**src/rtl/rholang_ccn_pkg.sv**
```systemverilog
// Shared types and widths for the CCN receive path of each FPU.
package rholang_ccn_pkg;

    localparam int CH_W  = 8;
    localparam int MSG_W = 32;
    localparam int CNT_W = 5;

    typedef enum logic [1:0] {
        IDLE   = 2'd0,
        SEARCH = 2'd1,
        WAIT   = 2'd2,
        RESP   = 2'd3
    } recv_state_t;

    typedef struct packed {
        logic             valid;
        logic [CH_W-1:0]  channel_id;
        logic [MSG_W-1:0] message;
    } recv_entry_t;

endpackage

```
**src/rtl/recv_match_prio_enc.sv**
```systemverilog
// Lowest-index priority encoder over (valid & match) bits.
// Purely combinational; also used by the send-side lookup.
module recv_match_prio_enc #(
    parameter int  DEPTH = 8,
    localparam int IDX_W = (DEPTH > 1) ? $clog2(DEPTH) : 1
) (
    input  logic [DEPTH-1:0] valid_i,
    input  logic [DEPTH-1:0] match_i,
    output logic             hit_o,
    output logic [IDX_W-1:0] hit_idx_o
);

    // Walk from the top down so the lowest qualifying index wins.
    always_comb begin
        hit_o     = 1'b0;
        hit_idx_o = '0;
        for (int i = DEPTH - 1; i >= 0; i--) begin
            if (valid_i[i] && match_i[i]) begin
                hit_o     = 1'b1;
                hit_idx_o = IDX_W'(i);
            end
        end
    end

endmodule

```
**src/rtl/fpu_recv_match_buffer.sv**
```systemverilog
// Per-FPU receive buffer: absorbs CCN deliveries into an age-ordered
// compacting queue and serves blocking receive-on-channel requests with
// the oldest matching message.
module fpu_recv_match_buffer #(
    parameter int DEPTH = 8,
    parameter int CH_W  = 8,
    parameter int MSG_W = 32
) (
    input  logic             clk,
    input  logic             reset,
    input  logic [CH_W-1:0]  ccn_recv_channel_id,
    input  logic [MSG_W-1:0] ccn_recv_message,
    input  logic             ccn_recv_valid,
    output logic             ccn_recv_ready,
    input  logic             req_valid,
    input  logic [CH_W-1:0]  req_channel_id,
    output logic             req_ready,
    input  logic             req_cancel,
    output logic             rsp_valid,
    output logic [CH_W-1:0]  rsp_channel_id,
    output logic [MSG_W-1:0] rsp_message,
    input  logic             rsp_ready,
    output logic [4:0]       debug_occupancy,
    output logic             debug_overflow,
    output logic [1:0]       debug_state
);

    import rholang_ccn_pkg::*;

    localparam int         IDX_W   = $clog2(DEPTH);
    localparam logic [4:0] DEPTH_C = 5'(DEPTH);

    // Same layout as recv_entry_t, sized by this instance's parameters.
    typedef struct packed {
        logic             valid;
        logic [CH_W-1:0]  channel_id;
        logic [MSG_W-1:0] message;
    } entry_t;

    entry_t           ent_q [DEPTH];
    entry_t           ent_d [DEPTH];
    logic [4:0]       count_q, count_d, cnt_rm;
    recv_state_t      state_q, state_d;
    logic [CH_W-1:0]  chan_q, chan_d;
    logic [CH_W-1:0]  rsp_ch_q, rsp_ch_d;
    logic [MSG_W-1:0] rsp_msg_q, rsp_msg_d;
    logic             ovf_q, ovf_d;
    logic             hit_q, scan_vld_q, scan_vld_d;
    logic [IDX_W-1:0] idx_q;
    logic             remove, ins_ok;

    logic [DEPTH-1:0] valid_vec, match_vec;
    logic             scan_hit;
    logic [IDX_W-1:0] scan_idx;

    // Match vector over registered entries only; a same-cycle arrival is
    // seen by the scan one cycle later.
    always_comb begin
        valid_vec = '0;
        match_vec = '0;
        for (int i = 0; i < DEPTH; i++) begin
            valid_vec[i] = ent_q[i].valid;
            match_vec[i] = (ent_q[i].channel_id == chan_q);
        end
    end

    recv_match_prio_enc #(.DEPTH(DEPTH)) u_prio (
        .valid_i   (valid_vec),
        .match_i   (match_vec),
        .hit_o     (scan_hit),
        .hit_idx_o (scan_idx)
    );

    // Request FSM. The scan result is registered, so the encoder never sits
    // in front of the shift network. scan_vld_q marks a result that was
    // computed against the currently latched channel.
    always_comb begin
        state_d    = state_q;
        chan_d     = chan_q;
        rsp_ch_d   = rsp_ch_q;
        rsp_msg_d  = rsp_msg_q;
        scan_vld_d = 1'b1;
        remove     = 1'b0;
        req_ready  = 1'b0;
        rsp_valid  = 1'b0;
        unique case (state_q)
            IDLE: begin
                req_ready = 1'b1;
                if (req_valid) begin
                    chan_d     = req_channel_id;
                    scan_vld_d = 1'b0;
                    state_d    = SEARCH;
                end
            end
            SEARCH, WAIT: begin
                if (req_cancel) begin
                    state_d = IDLE;
                end else if ((state_q == WAIT || scan_vld_q) && hit_q) begin
                    remove    = 1'b1;
                    rsp_ch_d  = ent_q[idx_q].channel_id;
                    rsp_msg_d = ent_q[idx_q].message;
                    state_d   = RESP;
                end else if (scan_vld_q) begin
                    state_d = WAIT;
                end
            end
            RESP: begin
                rsp_valid = 1'b1;
                if (rsp_ready) state_d = IDLE;
            end
            default: state_d = IDLE;
        endcase
    end

    // Buffer next state: compact above the removed slot, then append at the
    // post-removal tail so a same-cycle insert+remove keeps count steady.
    always_comb begin
        ins_ok  = ccn_recv_valid && ((count_q < DEPTH_C) || remove);
        ovf_d   = ovf_q | (ccn_recv_valid && (count_q >= DEPTH_C) && !remove);
        cnt_rm  = count_q - {4'b0, remove};
        count_d = cnt_rm + {4'b0, ins_ok};
        for (int i = 0; i < DEPTH; i++) ent_d[i] = ent_q[i];
        for (int i = 0; i < DEPTH - 1; i++) begin
            if (remove && (i >= int'(idx_q))) ent_d[i] = ent_q[i+1];
        end
        if (remove) ent_d[DEPTH-1] = '0;
        for (int i = 0; i < DEPTH; i++) begin
            if (ins_ok && (cnt_rm == 5'(i))) begin
                ent_d[i] = '{valid: 1'b1, channel_id: ccn_recv_channel_id,
                             message: ccn_recv_message};
            end
        end
    end

    // State, buffer and response registers with synchronous active-low reset.
    always_ff @(posedge clk) begin
        if (!reset) begin
            state_q    <= IDLE;
            count_q    <= '0;
            chan_q     <= '0;
            rsp_ch_q   <= '0;
            rsp_msg_q  <= '0;
            ovf_q      <= 1'b0;
            hit_q      <= 1'b0;
            idx_q      <= '0;
            scan_vld_q <= 1'b0;
            for (int i = 0; i < DEPTH; i++) ent_q[i] <= '0;
        end else begin
            state_q    <= state_d;
            count_q    <= count_d;
            chan_q     <= chan_d;
            rsp_ch_q   <= rsp_ch_d;
            rsp_msg_q  <= rsp_msg_d;
            ovf_q      <= ovf_d;
            hit_q      <= scan_hit;
            idx_q      <= scan_idx;
            scan_vld_q <= scan_vld_d;
            for (int i = 0; i < DEPTH; i++) ent_q[i] <= ent_d[i];
        end
    end

    assign ccn_recv_ready  = (count_q < DEPTH_C);
    assign rsp_channel_id  = rsp_ch_q;
    assign rsp_message     = rsp_msg_q;
    assign debug_occupancy = count_q;
    assign debug_overflow  = ovf_q;
    assign debug_state     = state_q;

endmodule

```
**config.mk**
```make
export PLATFORM = asap7
export DESIGN_NAME = fpu_recv_match_buffer
export DESIGN_NICKNAME = d
export VERILOG_FILES = /design/src/rtl/rholang_ccn_pkg.sv /design/src/rtl/recv_match_prio_enc.sv /design/src/rtl/fpu_recv_match_buffer.sv
export SDC_FILE = /design/constraint.sdc
export NUM_CORES = 1
export LEC_CHECK = 0
export BUFFER_PORTS_ARGS = -buffer_cell BUFx2_ASAP7_75t_R
export CORE_MARGIN = 1.5
export CORE_UTILIZATION = 35
export CORNER = WC
export DETAILED_ROUTE_END_ITERATION = 7
export PLACE_DENSITY_LB_ADDON = 0.3
export SYNTH_ARGS = -nofsm -noshare
export SYNTH_HDL_FRONTEND = slang
export SYNTH_SLANG_ARGS = --single-unit
```
**constraint.sdc**
```tcl
# times in ps, capacitances in fF
create_clock -name clk -period 1020 [get_ports clk]
set_input_delay 51 -clock clk [delete_from_list [all_inputs] [get_ports clk]]
set_output_delay 51 -clock clk [all_outputs]
set_load 0.5 [all_outputs]
```
# [Word-level counts from Yosys, hierarchy flattened]
# Memory sizes are Yosys's and may differ from the RTL's. A register that Yosys moved wholly into a read port is not among the register bits.
# Index checks and enable logic that the tools add are counted.
# Widths: inputs -> output; s select.
[totals] mem_count=1 register_bits=21 input_bits=54 latchBits=0 mem_bits_rw=328 word_cells=147 rom_bits=0
[op_classes] n_reduce_logical=40 mul=0 bitwise=11 add_sub_neg=2 n_eq_ne=21 magnitude_cmp=9 n_div=0 mux=54 n_shift=0
[mem_list] name="ent_q" depth=8 word_bits=41 read_ports=9 rd_clocked_by_memory_dff=1 wr=8 line_no="fpu_recv_match_buffer.sv:40" text="entry_t ent_q [DEPTH];"
[ops] op="$mux 41" count=24
[ops] op="$eq 8x8->1" count=8
[ops] op="$logic_and 1x1->1" count=27
[ops] op="$eq 5x3->1 const B" count=4
[ops] op="$mux 1" count=18
[ops] op="$mux 2" count=7
[ops] op="$mux 3" count=4
[ops] op="$eq 5x2->1 const B" count=2
[ops] op="$ge 3x3->1 const A" count=3
[ops] op="$or 1x1->1" count=9
[ops] op="$ge 1x3->1 const A" count=2
[ops] op="$ge 2x3->1 const A" count=2
[ops] op="$pmux 2 s3" count=1
[ops] op="$reduce_and 3->1" count=2
[ops] op="$add 5x1->5" count=1
[ops] op="$eq 5x1->1 const B" count=1
[ops] op="$ge 5x4->1 const B" count=1
[ops] op="$logic_not 5->1" count=1
[ops] op="$lt 5x4->1 const B" count=1
[ops] op="$reduce_or 5->1" count=1
[ops] op="$sub 5x1->5" count=1
[ops] op="$eq 2x2->1 const B" count=2
[ops] op="$ne 2x2->1 const B" count=2
[ops] op="$ne 4x4->1 const B" count=1
[ops] op="8 further kinds" count=12

# [Depth between registers and ports, before layout]
# Gate-level depths: netlist (run 1).
[logic_depth] depth_word=11 ltp_mapped=11 mapped_depth_nobuf=7

# [Modules after synthesis]
# A second synthesis (run 1) with hierarchy kept.
[unflattened] hier_cells=3092 hier_area_um2=365.768
[modules_own_cells] mod="fpu_recv_match_buffer" area_per_inst_um2=363.581 instances=1 cells_per_inst=3072 seq_area_each_um2=113.432
[modules_own_cells] mod="recv_match_prio_enc" area_per_inst_um2=2.187 instances=1 cells_per_inst=20 seq_area_each_um2=0.000

# [Least setup slack after synthesis (run 1)]
# No wires, ideal clock.
[synth_timing] path_type="flip-flop to flip-flop" start="reg count_q[1], in the netlist debug_occupancy[1]" end="mem ent_q[6][10] in the netlist's numbering" t_required_ps=992.7 n_path_buf=3 period_less_slack_ps=505.3 setup_ps=27.3 slack_ps=514.7 t_arrival_ps=478.0 path_stages_with_launch=11 path_cell_list="DFFHQNx1 INVx2 OR3x1 AOI211x1 AOI22x1 OR4x1 BUFx6f BUFx12f NAND2x1 OA211x2 BUFx3"
[synth_rtl] item="start, declared" line_no="fpu_recv_match_buffer.sv:42" text="logic [4:0] count_q, count_d, cnt_rm;"
[synth_rtl] item="start signal, assigned" line_no="fpu_recv_match_buffer.sv:150" text="count_q <= count_d;"
[synth_rtl] item="end, declared" line_no="fpu_recv_match_buffer.sv:40"

==> results of run 1 <==
## stage by stage
step / area, um^2 / utilization / power, mW / cells
2_1_floorplan: 343 / - / 0.498 / 2932
3_3_place_gp: 336 / 0.346 / 0.511 / 3023
3_5_place_dp: 336 / 0.346 / 0.511 / 3023
4_1_cts: 354 / 0.365 / 0.805 / 3169
5_1_grt: 354 / 0.365 / 0.821 / 3169
6_report: 354 / 0.365 / 0.803 / 3169
## cells in the mapped netlist, types with 2 or more instances
cell type / n / area [um^2]
NAND2x1: 584 / 51.1
DFFHQNx1: 389 / 113
AO21x1: 331 / 29.0
AND4x1: 283 / 28.9
BUFx2: 283 / 20.6
OA211x2: 256 / 29.9
INVx1: 217 / 9.49
AND2x2: 107 / 9.36
OR3x1: 95 / 8.31
OR2x2: 82 / 7.17
AO21x2: 81 / 8.27
BUFx3: 47 / 4.11
XOR2x2: 35 / 5.61
XNOR2x2: 33 / 5.29
OA21x2: 16 / 1.63
AND3x1: 14 / 1.22
BUFx6f: 14 / 2.04
NOR2x1: 11 / 0.962
OR4x1: 10 / 1.02
AOI21x1: 9 / 1.05
AND4x2: 5 / 0.583
OAI21x1: 5 / 0.583
BUFx12f: 4 / 1.05
BUFx4f: 4 / 0.467
OR4x2: 4 / 0.467
INVx2: 3 / 0.175
AOI211x1: 2 / 0.350
AOI22x1: 2 / 0.292
## routing by layer
| metal | vias up | track usage | share of wire |
|---|---|---|---|
| M7 | - | 0 | 0 |
| M6 | 0 | 0 | 0 |
| M5 | 2 | 0.0121 | 0.019 |
| M4 | 132 | 0.0144 | 0.075 |
| M3 | 1269 | 0.180 | 0.49 |
| M2 | 14400 | 0.212 | 0.42 |
| M1 | 9776 | - | - |
## cell families after synthesis
logic type | share of synthesized area
AND/OR/NAND/NOR | 0.318
AO/OA/AOI/OAI | 0.207
buffers and inverters | 0.112
flip-flops | 0.331
XOR/XNOR | 0.0323
## worst max path at each step
stage	start	endpoint	slack [ps]
after detailed placement	debug_state[0]	ent_q[5][31]	288
final	idx_q[0]	rsp_message[27]	278
after floorplan	debug_occupancy[1]	ent_q[6][10]	515
after global placement	debug_state[0]	ent_q[5][39]	299
after global routing	debug_state[0]	ent_q[5][30]	250
after CTS	debug_state[0]	ent_q[5][27]	285
## power by group through the flow
stage	clock [mW]	combinational [mW]	sequential [mW]
after floorplan	0	0.100	0.398
after global placement	0	0.108	0.403
after detailed placement	0	0.108	0.403
after CTS	0.300	0.114	0.391
after global routing	0.310	0.119	0.392
final	0.297	0.114	0.391
## cell usage in the layout (no fill, tap or decap), drive strengths merged
master / synthesis / final
NAND2: 584 / 584
AO21: 412 / 412
DFFHQN: 389 / 389
BUF: 353 / 299
AND4: 288 / 288
OA211: 256 / 256
INV: 222 / 223
AND2: 107 / 107
OR3: 95 / 95
OR2: 82 / 82
XOR2: 35 / 35
XNOR2: 34 / 34
OA21: 16 / 16
AND3: 15 / 15
OR4: 14 / 14
NOR2: 11 / 11
AOI21: 9 / 9
OAI21: 5 / 5
AOI211: 2 / 2
AOI22: 2 / 2
CKINVDC: 0 / 2
OA31: 1 / 1
## flip-flops by register name (all words and copies together), names as in the netlist
register         flops
ent_q              328
rsp_message         32
chan_q               8
rsp_channel_id       8
debug_occupancy      5
idx_q                3
debug_state          2
debug_overflow       1
hit_q                1
scan_vld_q           1
## final cells by class
class	instances	area [um^2]
Sequential cell	389	114
Clock inverter	3	0.744
Timing Repair Buffer	258	19.8
Tap cell	288	8.40
Multi-Input combinational cell	1968	191
Clock buffer	41	10.2
Fill cell	4818	617
Inverter	222	9.94
## worst max-delay path, cell delays in order, from the launching register on
cell,delay (ps)
DFFHQNx3,153
BUFx6f,90
BUFx3,148
NAND2x1,27
OA211x2,61
OR3x1,49
AO21x1,36
OA211x2,53
## what timing repair did
item | CTS | global route
hold buffers | 102 | 0
setup buffers | 0 | 0
resized for setup | 0 | 0
endpoints found under the hold margin | 314 | 0
==> impl_results.md, run 1 <==
* Hold Path End: ent_q[6][9]
* M2 Wirelength at around 3700 um
* Distinct cell type count after synthesis at 34
* Logic pwr share at 0.142
* Data required, critical path at 1143 ps
* Arrival time worst endpoint at 865 ps
* IO Port Bufs at 104
* Synth async-reset ratio at 0
* Pint at 0.597 mW
* CTS root buffer: BUFx8
* Part of the power in the clock network at 0.370
* Syn_nets at 2986
* Wire length per cell at 2.82 um
* Synth warn at 1
* Mapped Cells at 2932
* First-iteration detailed-routing DRC count at 556
* Pin count of the biggest net entering global routing at 116
* Initial Util at 0.354
* Max Slew Vio Count at 0
* Fin crit period at 742 ps
* CP endpoint kind: flip-flop
* Synthesized flop and latch total at 389
* Setup_tns at 0 ps
* Antenna fix cells at 0
* Max_cap viols at 0
* CTS Buffer Depth at 3
* Vias in the first global route at 22200
* Peak Freq at 1.35 GHz
* Status: complete, no violations
* Die Wd at 34.3 um
* Least-Margin Pin Slew at around 310 ps
* Type of the worst min-delay path: in -> reg
* Hold WS at 13.1 ps
* Tot GR Track Use at 0.0866
* Peak supply drop at 1.13 mV
* Fin. Hold Viols at 0
* Die Footprint at between 0.001 and 0.0015 mm^2
* WHS Path Cells at 4
* Reg-to-Reg End: rsp_message[27]
* Pwr per Cell Area at 2270 mW/mm^2
* Worst-skew pair later-pin latency at about 140 ps
* Crit start category: flip-flop
* RR Startpoint: idx_q[0]
* Slew HR at 0.0246
* Area Growth Syn to Fin at 3.15%
* FF-to-FF path depth at 7
* CTS Buf Count at 25
* TritonCTS clock tree: done
* Min-Delay Startpoint: ccn_recv_message[9]
* Total grt overflow at 0
* Antenna Nets Post-Route at 0
* Via Count at roughly 26000
* Tcrit/Tclk final at 0.728
* M4 wire len at approximately 670 um
* Seq/Total Area, Yosys at 0.331
* Skew final at 17.7 ps
* H-tree Lvls at 1
* Row count at approximately 120
* Final count of negative-setup-slack endpoints at 0
* Net Sw Frac at 0.250
* Net count, final at just under 3000
* I/O pin cnt at 105
* Hpwl dp at 5560 um
* Total core area at around 970 um^2
* Pleak at 5110 nW
* Via/cell ratio at 8.07
* Power share of the sequential group at 0.487
* Main synth FF type: DFFHQNx1
* # DRC at 0
* Worst-path clk slew at 24 ps
* CTS sink count at 389
* M3 routed WL at 4350 um
* Psw at 0.201 mW
* Post-Syn Area at approximately 340 um^2
* Final setup margin at 278 ps
* Die height at 34.3 um
* Place WS at 288 ps
* Unrepaired setup endpoints after global routing: no
* First-pass GRT wire length at 13100 um
* R2r setup slk at 278 ps
* Syn_area_per_cell at 0.117 um^2
* Drt pass-1 iters at 4
* CP Max Fanout at between 80 and 90
* Gp weighted congestion at 0.558
* Worst setup path category: reg -> reg
* Share of layout cells above drive strength 1 at 0.324
* DRT Wirelength at 8930 um
(Power assumes the default switching activity.)
==> inputs of run 2 (changes only) <==
--- a/config.mk
+++ b/config.mk
@@ -5,6 +5,7 @@
 export SDC_FILE = /design/constraint.sdc
 export NUM_CORES = 1
 export LEC_CHECK = 0
+export ABC_AREA = 1
 export BUFFER_PORTS_ARGS = -buffer_cell BUFx2_ASAP7_75t_R
 export CORE_MARGIN = 1.5
 export CORE_UTILIZATION = 35
==> constraint.sdc (replaced) <==
# times in ps, capacitances in fF
create_clock -name clk -period 730 [get_ports clk]
set_input_delay 36.5 -clock clk [delete_from_list [all_inputs] [get_ports clk]]
set_output_delay 36.5 -clock clk [all_outputs]
set_load 0.5 [all_outputs]
==> run 2 against run 1 <==
Net effect:
- setup slack worse by 250 ps
- register-to-register slack worse by 250 ps
- non-clock buffer count up 129
- global-route usage up 1.4 points
- fmax up 5.2%
- area after synthesis up 19%
- via count up 20%
- sequential power up 42%
- first-iteration DRC count down 18%
- critical endpoint is now ent_q[5][11]
==> impl_results.md, run 2 <==
* Antenna fix cells at 0 (unchanged)
* Crit-path leading delay family: simple AND/OR/NAND/NOR gates (was buffers and inverters)
* Slowest cell on the critical path: DFFHQNx1 (was DFFHQNx3)
* Most flops, register: ent_q (unchanged)
* Main synth FF type: DFFHQNx1 (unchanged)
* Placed cell area at 414 um^2 (was 336 um^2)
* Synthesized flop and latch total at 389 (unchanged)
* Share of layout cells above drive strength 1 at 0.175 (was 0.324)
* Post-synth top area share at 0.279 (was 0.331)
* Tot GR Track Use at 0.100 (was 0.0866)
* Place WS at 66.6 ps (was 288 ps)
* R2r setup slk at 25 ps (was 278 ps)
* Gp weighted congestion at 0.571 (was 0.558)
* First-iteration detailed-routing DRC count at 455 (was 556)
* CTS Buf Count at 24 (was 25)
* Hpwl dp at 7170 um (was 5560 um)
* # DRC at 0 (unchanged)
* Die height at 37.1 um (was 34.3 um)
* Crit start category: flip-flop (unchanged)
* Most common cell after layout, fill and taps aside: NAND2x1 (unchanged)
* Max_cap viols at 0 (unchanged)
* H-tree Lvls at 1 (unchanged)
* Commonest cells after routing, fill and taps aside: NAND2x1, INVx1, OAI21x1 (was NAND2x1, DFFHQNx1, AO21x1)
* IO Port Bufs at 104 (unchanged)
* Max Slew Vio Count at 0 (unchanged)
* Reg-to-Reg End: ent_q[5][11] (was rsp_message[27])
* Fin. Hold Viols at 0 (unchanged)
* Seq/Total Area, Yosys at 0.279 (was 0.331)
* Unrepaired setup endpoints after global routing: no (unchanged)
* Vias in the first global route at 26700 (was 22200)
* CP endpoint kind: flip-flop (unchanged)
* Total core area at 0.00115 mm^2 (was 971 um^2)
* Pwr per Cell Area at 2910 mW/mm^2 (was 2270 mW/mm^2)
* Via Count at 30700 (was 25600)
* Die Wd at 37.1 um (was 34.3 um)
* DRT Wirelength at 11900 um (was 8930 um)
* Status: complete, no violations (unchanged)
* Worst-path clk slew at 26 ps (was 24 ps)
* Wire length per cell at 3.07 um (was 2.82 um)
* Crit path buffers/inverters at 3 (was 2)
* Crit-path cells: INVx5 -> NAND2x1 -> AOI21x1 -> NAND3x1 -> NOR2x1 -> XOR2x2 -> NOR2x2 -> NAND2x1 -> BUFx5 -> OAI21x1 -> BUFx2 -> AOI21x1 (was BUFx6f -> BUFx3 -> NAND2x1 -> OA211x2 -> OR3x1 -> AO21x1 -> OA211x2)
* Setup_tns at 0 ps (unchanged)
* I/O pin cnt at 105 (unchanged)
* Layout Utilization at 0.379 (was 0.365)
* Peak Freq at 1.42 GHz (was 1.35 GHz)
* Data required, critical path at 838 ps (was 1143 ps)
* RR Startpoint: debug_state[1] (was idx_q[0])
* Initial Util at 0.354 (about the same)
* Antenna Nets Post-Route at 0 (unchanged)
* Type of the worst min-delay path: in -> reg (unchanged)
* Total grt overflow at 0 (unchanged)
* CP Max Fanout at 30 (was 88)
* Top post-synthesis cells by count: NAND2x1, INVx1, OAI21x1 (was NAND2x1, DFFHQNx1, AO21x1)
* Post-synth top area cell: DFFHQNx1 (unchanged)
* Max reg flops at 328 (unchanged)
* Area Growth Syn to Fin at 7.00% (was 3.15%)
* Distinct cell type count after synthesis at 31 (was 34)
* Mapped Cells at 3411 (was 2932)
* Largest cells by area after synthesis: DFFHQNx1, NAND2x1, OAI21x1 (was DFFHQNx1, NAND2x1, OA211x2)
* Drt pass-1 iters at 4 (unchanged)
* Net count, final at 3588 (was 2918)
* CTS sink count at 389 (unchanged)
* Critical Path Sink: ent_q[5][11] (was rsp_message[27])
* Via/cell ratio at 7.94 (was 8.07)
* CTS Buffer Depth at 3 (unchanged)
* Hold WS at 5.43 ps (was 13.1 ps)
* Tcrit/Tclk final at 0.966 (was 0.728)
* CP startpoint: debug_state[1] (was idx_q[0])
* Die Footprint at 0.00138 mm^2 (was 0.00118 mm^2)
* Row count at 125 (was 115)
* Skew final at 13.9 ps (was 17.7 ps)
* Worst-skew pair later-pin latency at 140 ps (was 141 ps)
* Fin crit period at 705 ps (was 742 ps)
* Crit. path cell count at 12 (was 7)
* Synth async-reset ratio at 0 (unchanged)
* Design Area, Final at 436 um^2 (was 354 um^2)
* Arrival time worst endpoint at 813 ps (was 865 ps)
* First-pass GRT wire length at 17100 um (was 13100 um)
* CP max stage delay at 141 ps (was 153 ps)
* Pin count of the biggest net entering global routing at 81 (was 116)
* CTS root buffer: BUFx8 (unchanged)
* TritonCTS clock tree: done (unchanged)
* Final setup margin at 24.5 ps (was 278 ps)
* Synth warn at 1 (unchanged)
* Pleak at 5420 nW (was 5110 nW)
* Post-Syn Area at 407 um^2 (was 343 um^2)
* Syn_area_per_cell at 0.119 um^2 (was 0.117 um^2)
* Worst setup path category: reg -> reg (unchanged)
* Top-count cell post-synth: NAND2x1 (unchanged)
* Least-Margin Pin Slew at 255 ps (was 312 ps)
* Peak supply drop at 2.35 mV (was 1.13 mV)
* Slew HR at 0.204 (was 0.0246)
* Final count of negative-setup-slack endpoints at 0 (unchanged)
* WHS Path Cells at 3 (was 4)
* Syn_nets at 3465 (was 2986)
* FF-to-FF path depth at 12 (was 7)
* Post-CTS setup buffer count at 0 (unchanged)
[run 2: worst min-delay path by stage]
stage	startpoint	endpoint	slack, ps
floorplan	ccn_recv_message[0]	ent_q[5][0]	48
global placement	ccn_recv_message[9]	ent_q[3][9]	92
detailed placement	ccn_recv_message[9]	ent_q[3][9]	92
CTS	ccn_recv_message[25]	ent_q[1][25]	0.2
global route	ccn_recv_message[29]	ent_q[3][29]	0.2
finish	reset	ent_q[7][40]	5
[run 2: worst register-to-register path: cells and delay by family (launching register included)]
kind | cells | stage delay (ps)
compound gates | 3 | 104
flops | 1 | 141
simple gates | 5 | 206
buf+inv | 3 | 150
xor+xnor | 1 | 72
[run 2: area by class of cell]
| type | count | area, um^2 |
|---|---|---|
| clock buffer | 40 | 9.97 |
| clock inverter | 2 | 0.146 |
| fill | 5791 | 714 |
| inverter | 439 | 19.4 |
| multi-input combinational | 2293 | 252 |
| sequential | 389 | 113 |
| tap | 313 | 9.13 |
| timing repair buffer | 387 | 31.3 |
[run 2: kinds of logic after synthesis]
kind of cell,share of synthesized area
XOR/XNOR,0.0276
AND/OR/NAND/NOR,0.290
buffers and inverters,0.102
AO/OA/AOI/OAI,0.302
flip-flops,0.279
[run 2: repair_timing]
action / CTS / global route
hold buffers: 158 / 1
endpoints found under the hold margin: 204 / 2
resized for setup: 0 / 0
[run 2: through the flow]
| step | cells | power (mW) |
|---|---|---|
| final | 3863 | 1.27 |
| after global routing | 3863 | 1.30 |
| after CTS | 3862 | 1.27 |
| after detailed placement | 3662 | 0.860 |
| after global placement | 3662 | 0.860 |
| after floorplan | 3411 | 0.811 |
[run 2: routing by layer]
layer	vias up	wire length (um)	global-route usage
M1	11300	-	-
M2	17600	4820	0.247
M3	1685	5800	0.207
M4	127	1080	0.0175
M5	2	176	0.0115
M6	2	0	0
M7	-	1	0.000120
[run 2: power breakdown]
group          switching [mW]  internal, mW
Sequential             0.0206         0.532
Combinational           0.181         0.120
Clock                   0.187         0.223
Total                   0.389         0.875
==> inputs of run 3 (changes only) <==
--- a/config.mk
+++ b/config.mk
@@ -7,6 +7,7 @@
 export LEC_CHECK = 0
 export ABC_AREA = 1
 export BUFFER_PORTS_ARGS = -buffer_cell BUFx2_ASAP7_75t_R
+export CORE_ASPECT_RATIO = 0.9
 export CORE_MARGIN = 1.5
 export CORE_UTILIZATION = 35
 export CORNER = WC
==> run 3 against run 2 <==
Net effect:
- first-iteration DRC count fell by 2.0%
- via count grew 0.85%
- cell count about the same
- global-route usage down 0.19 points
- non-clock buffer count increased by 13
- clock power is essentially flat
- utilization is essentially flat
- sequential share of layout area is 0.069 points lower
- sequential power barely moved
- routed wire length decreased by 1.2%
==> impl_results.md, run 3 (synthesized netlist as in run 2, its figures left out) <==
* Net count, final at 3602 (was 3588)
* H-tree Lvls at 1 (unchanged)
* R2r setup slk at 31 ps (was 25 ps)
* Place WS at 66.3 ps (was 66.6 ps)
* Commonest cells after routing, fill and taps aside: NAND2x1, INVx1, OAI21x1 (unchanged)
* Unrepaired setup endpoints after global routing: no (unchanged)
* Non-filler cells, final at 3860 (was 3863)
* DRT Wirelength at 11700 um (was 11900 um)
* CTS Buf Count at 25 (was 24)
* Share of layout cells above drive strength 1 at 0.178 (was 0.175)
* Initial Util at 0.353 (was 0.354)
* Die Footprint at 0.00138 mm^2 (about the same)
* Total grt overflow at 0 (unchanged)
* Setup_tns at 0 ps (unchanged)
* TritonCTS clock tree: done (unchanged)
* Most common cell after layout, fill and taps aside: NAND2x1 (unchanged)
* IO Port Bufs at 104 (unchanged)
* Peak supply drop at 2.32 mV (was 2.35 mV)
* Hold WS at 5.67 ps (was 5.43 ps)
* First-iteration detailed-routing DRC count at 446 (was 455)
* Fin. Hold Viols at 0 (unchanged)
* Design Area, Final at 437 um^2 (was 436 um^2)
* Die Wd at 39.0 um (was 37.1 um)
* Data required, critical path at 839 ps (was 838 ps)
* CP startpoint: debug_state[0] (was debug_state[1])
* Slew HR at 0.218 (was 0.204)
* Fillers at 5854 (was 5791)
* Worst-skew pair later-pin latency at 139 ps (was 140 ps)
* I/O pin cnt at 105 (unchanged)
* Least-Margin Pin Slew at 250 ps (was 255 ps)
* Final setup margin at 30.9 ps (was 24.5 ps)
* Status: complete, no violations (unchanged)
* Total core area at 0.00115 mm^2 (about the same)
* Type of the worst min-delay path: in -> reg (unchanged)
* Reg-to-Reg End: ent_q[1][28] (was ent_q[5][11])
* Row count at 119 (was 125)
* Max reg flops at 328 (unchanged)
* Max_cap viols at 0 (unchanged)
* Hpwl dp at 7270 um (was 7170 um)
* RR Startpoint: debug_state[0] (was debug_state[1])
* Die height at 35.4 um (was 37.1 um)
* Pleak at 5490 nW (was 5420 nW)
* Pin count of the biggest net entering global routing at 81 (unchanged)
* # DRC at 0 (unchanged)
* Tot GR Track Use at 0.0984 (was 0.100)
* Peak Freq at 1.43 GHz (was 1.42 GHz)
* Antenna fix cells at 0 (unchanged)
* First-pass GRT wire length at 16900 um (was 17100 um)
* Drt pass-1 iters at 4 (unchanged)
* Via Count at 31000 (was 30700)
* CTS Buffer Depth at 3 (unchanged)
* Placed Instances at 3658 (was 3662)
* Most flops, register: ent_q (unchanged)
* CTS sink count at 389 (unchanged)
* FF-to-FF path depth at 11 (was 12)
* Antenna Nets Post-Route at 0 (unchanged)
* Via/cell ratio at 8.02 (was 7.94)
* Area Growth Syn to Fin at 7.30% (was 7.00%)
* Tcrit/Tclk final at 0.958 (was 0.966)
* Vias in the first global route at 26600 (was 26700)
* Pwr per Cell Area at 2900 mW/mm^2 (was 2910 mW/mm^2)
* PnR Total Power at 1.27 mW (about the same)
* Max Slew Vio Count at 0 (unchanged)
* Placed cell area at 415 um^2 (was 414 um^2)
* CP Max Fanout at 28 (was 30)
* Crit start category: flip-flop (unchanged)
* Gp weighted congestion at 0.561 (was 0.571)
* Fin crit period at 699 ps (was 705 ps)
* Wire length per cell at 3.04 um (was 3.07 um)
* Worst-path clk slew at 25 ps (was 26 ps)
* Post-CTS setup buffer count at 0 (unchanged)
* Worst setup path category: reg -> reg (unchanged)
* Skew final at 14.2 ps (was 13.9 ps)
* Critical Path Sink: ent_q[1][28] (was ent_q[5][11])
* CP endpoint kind: flip-flop (unchanged)
* Final count of negative-setup-slack endpoints at 0 (unchanged)
* Arrival time worst endpoint at 808 ps (was 813 ps)
* Layout Utilization at 0.379 (about the same)
* CTS root buffer: BUFx8 (unchanged)
[run 3: cell types whose count changed in the layout (fill, tap and decap cells not counted)]
cell / delta
BUFx6f: +8
BUFx3: +13
BUFx24: -1
DFFHQNx2: +1
BUFx10: +2
DFFHQNx1: -1
BUFx2: -12
BUFx5: +2
[run 3: how the worst min path moves through the flow]
stage	start	slack, ps	cells after the start	end
6_report	ccn_recv_message[21]	6	5	ent_q[5][21]
2_1_floorplan	ccn_recv_message[0]	48	2	ent_q[5][0]
5_1_grt	ccn_recv_message[29]	0.3	5	ent_q[5][29]
3_5_place_dp	ccn_recv_message[29]	94	3	ent_q[1][29]
4_1_cts	ccn_recv_message[29]	0.06	5	ent_q[5][29]
3_3_place_gp	ccn_recv_message[6]	93	3	ent_q[3][6]
[run 3: repair_timing]
action                                 4_1_cts  5_1_grt
endpoints found under the hold margin      198        0
hold buffers                               161        0
setup endpoints to repair                    0        2
resized for setup                            0        1
[run 3: critical path, stage by stage (launching register included)]
cell      delay (ps)
DFFHQNx1         128
NAND2x1           46
AOI21x1           42
NAND3x1           52
NOR2x1            39
XOR2x2            70
NOR2x2            51
NAND2x1           45
BUFx5             89
OAI21x1           29
BUFx2             36
AOI21x1           17
[run 3: cell type report]
cell class | count | area [um^2] | area share
well taps | 298 | 8.69 | 0.0199
inverters | 439 | 19.4 | 0.0444
repair buffers | 400 | 33.1 | 0.0758
flip-flops and latches | 389 | 114 | 0.260
clock inverters | 2 | 0.146 | 0.000334
clock buffers | 39 | 9.80 | 0.0224
multi-input cells | 2293 | 252 | 0.577
[run 3: report_power, final]
group	switching (mW)	internal (mW)	total, mW
Clock	0.187	0.219	0.407
Combinational	0.181	0.120	0.306
Sequential	0.0204	0.532	0.554
Total	0.389	0.872	1.27
[run 3: per-layer routing]
metal / wire length (um) / GRT usage / vias up
M7: 0 / 0 / -
M4: 1180 / 0.0157 / 109
M1: - / - / 11400
M3: 5400 / 0.190 / 1887
M6: 0 / 0 / 0
M2: 4980 / 0.262 / 17600
M5: 174 / 0.00982 / 2
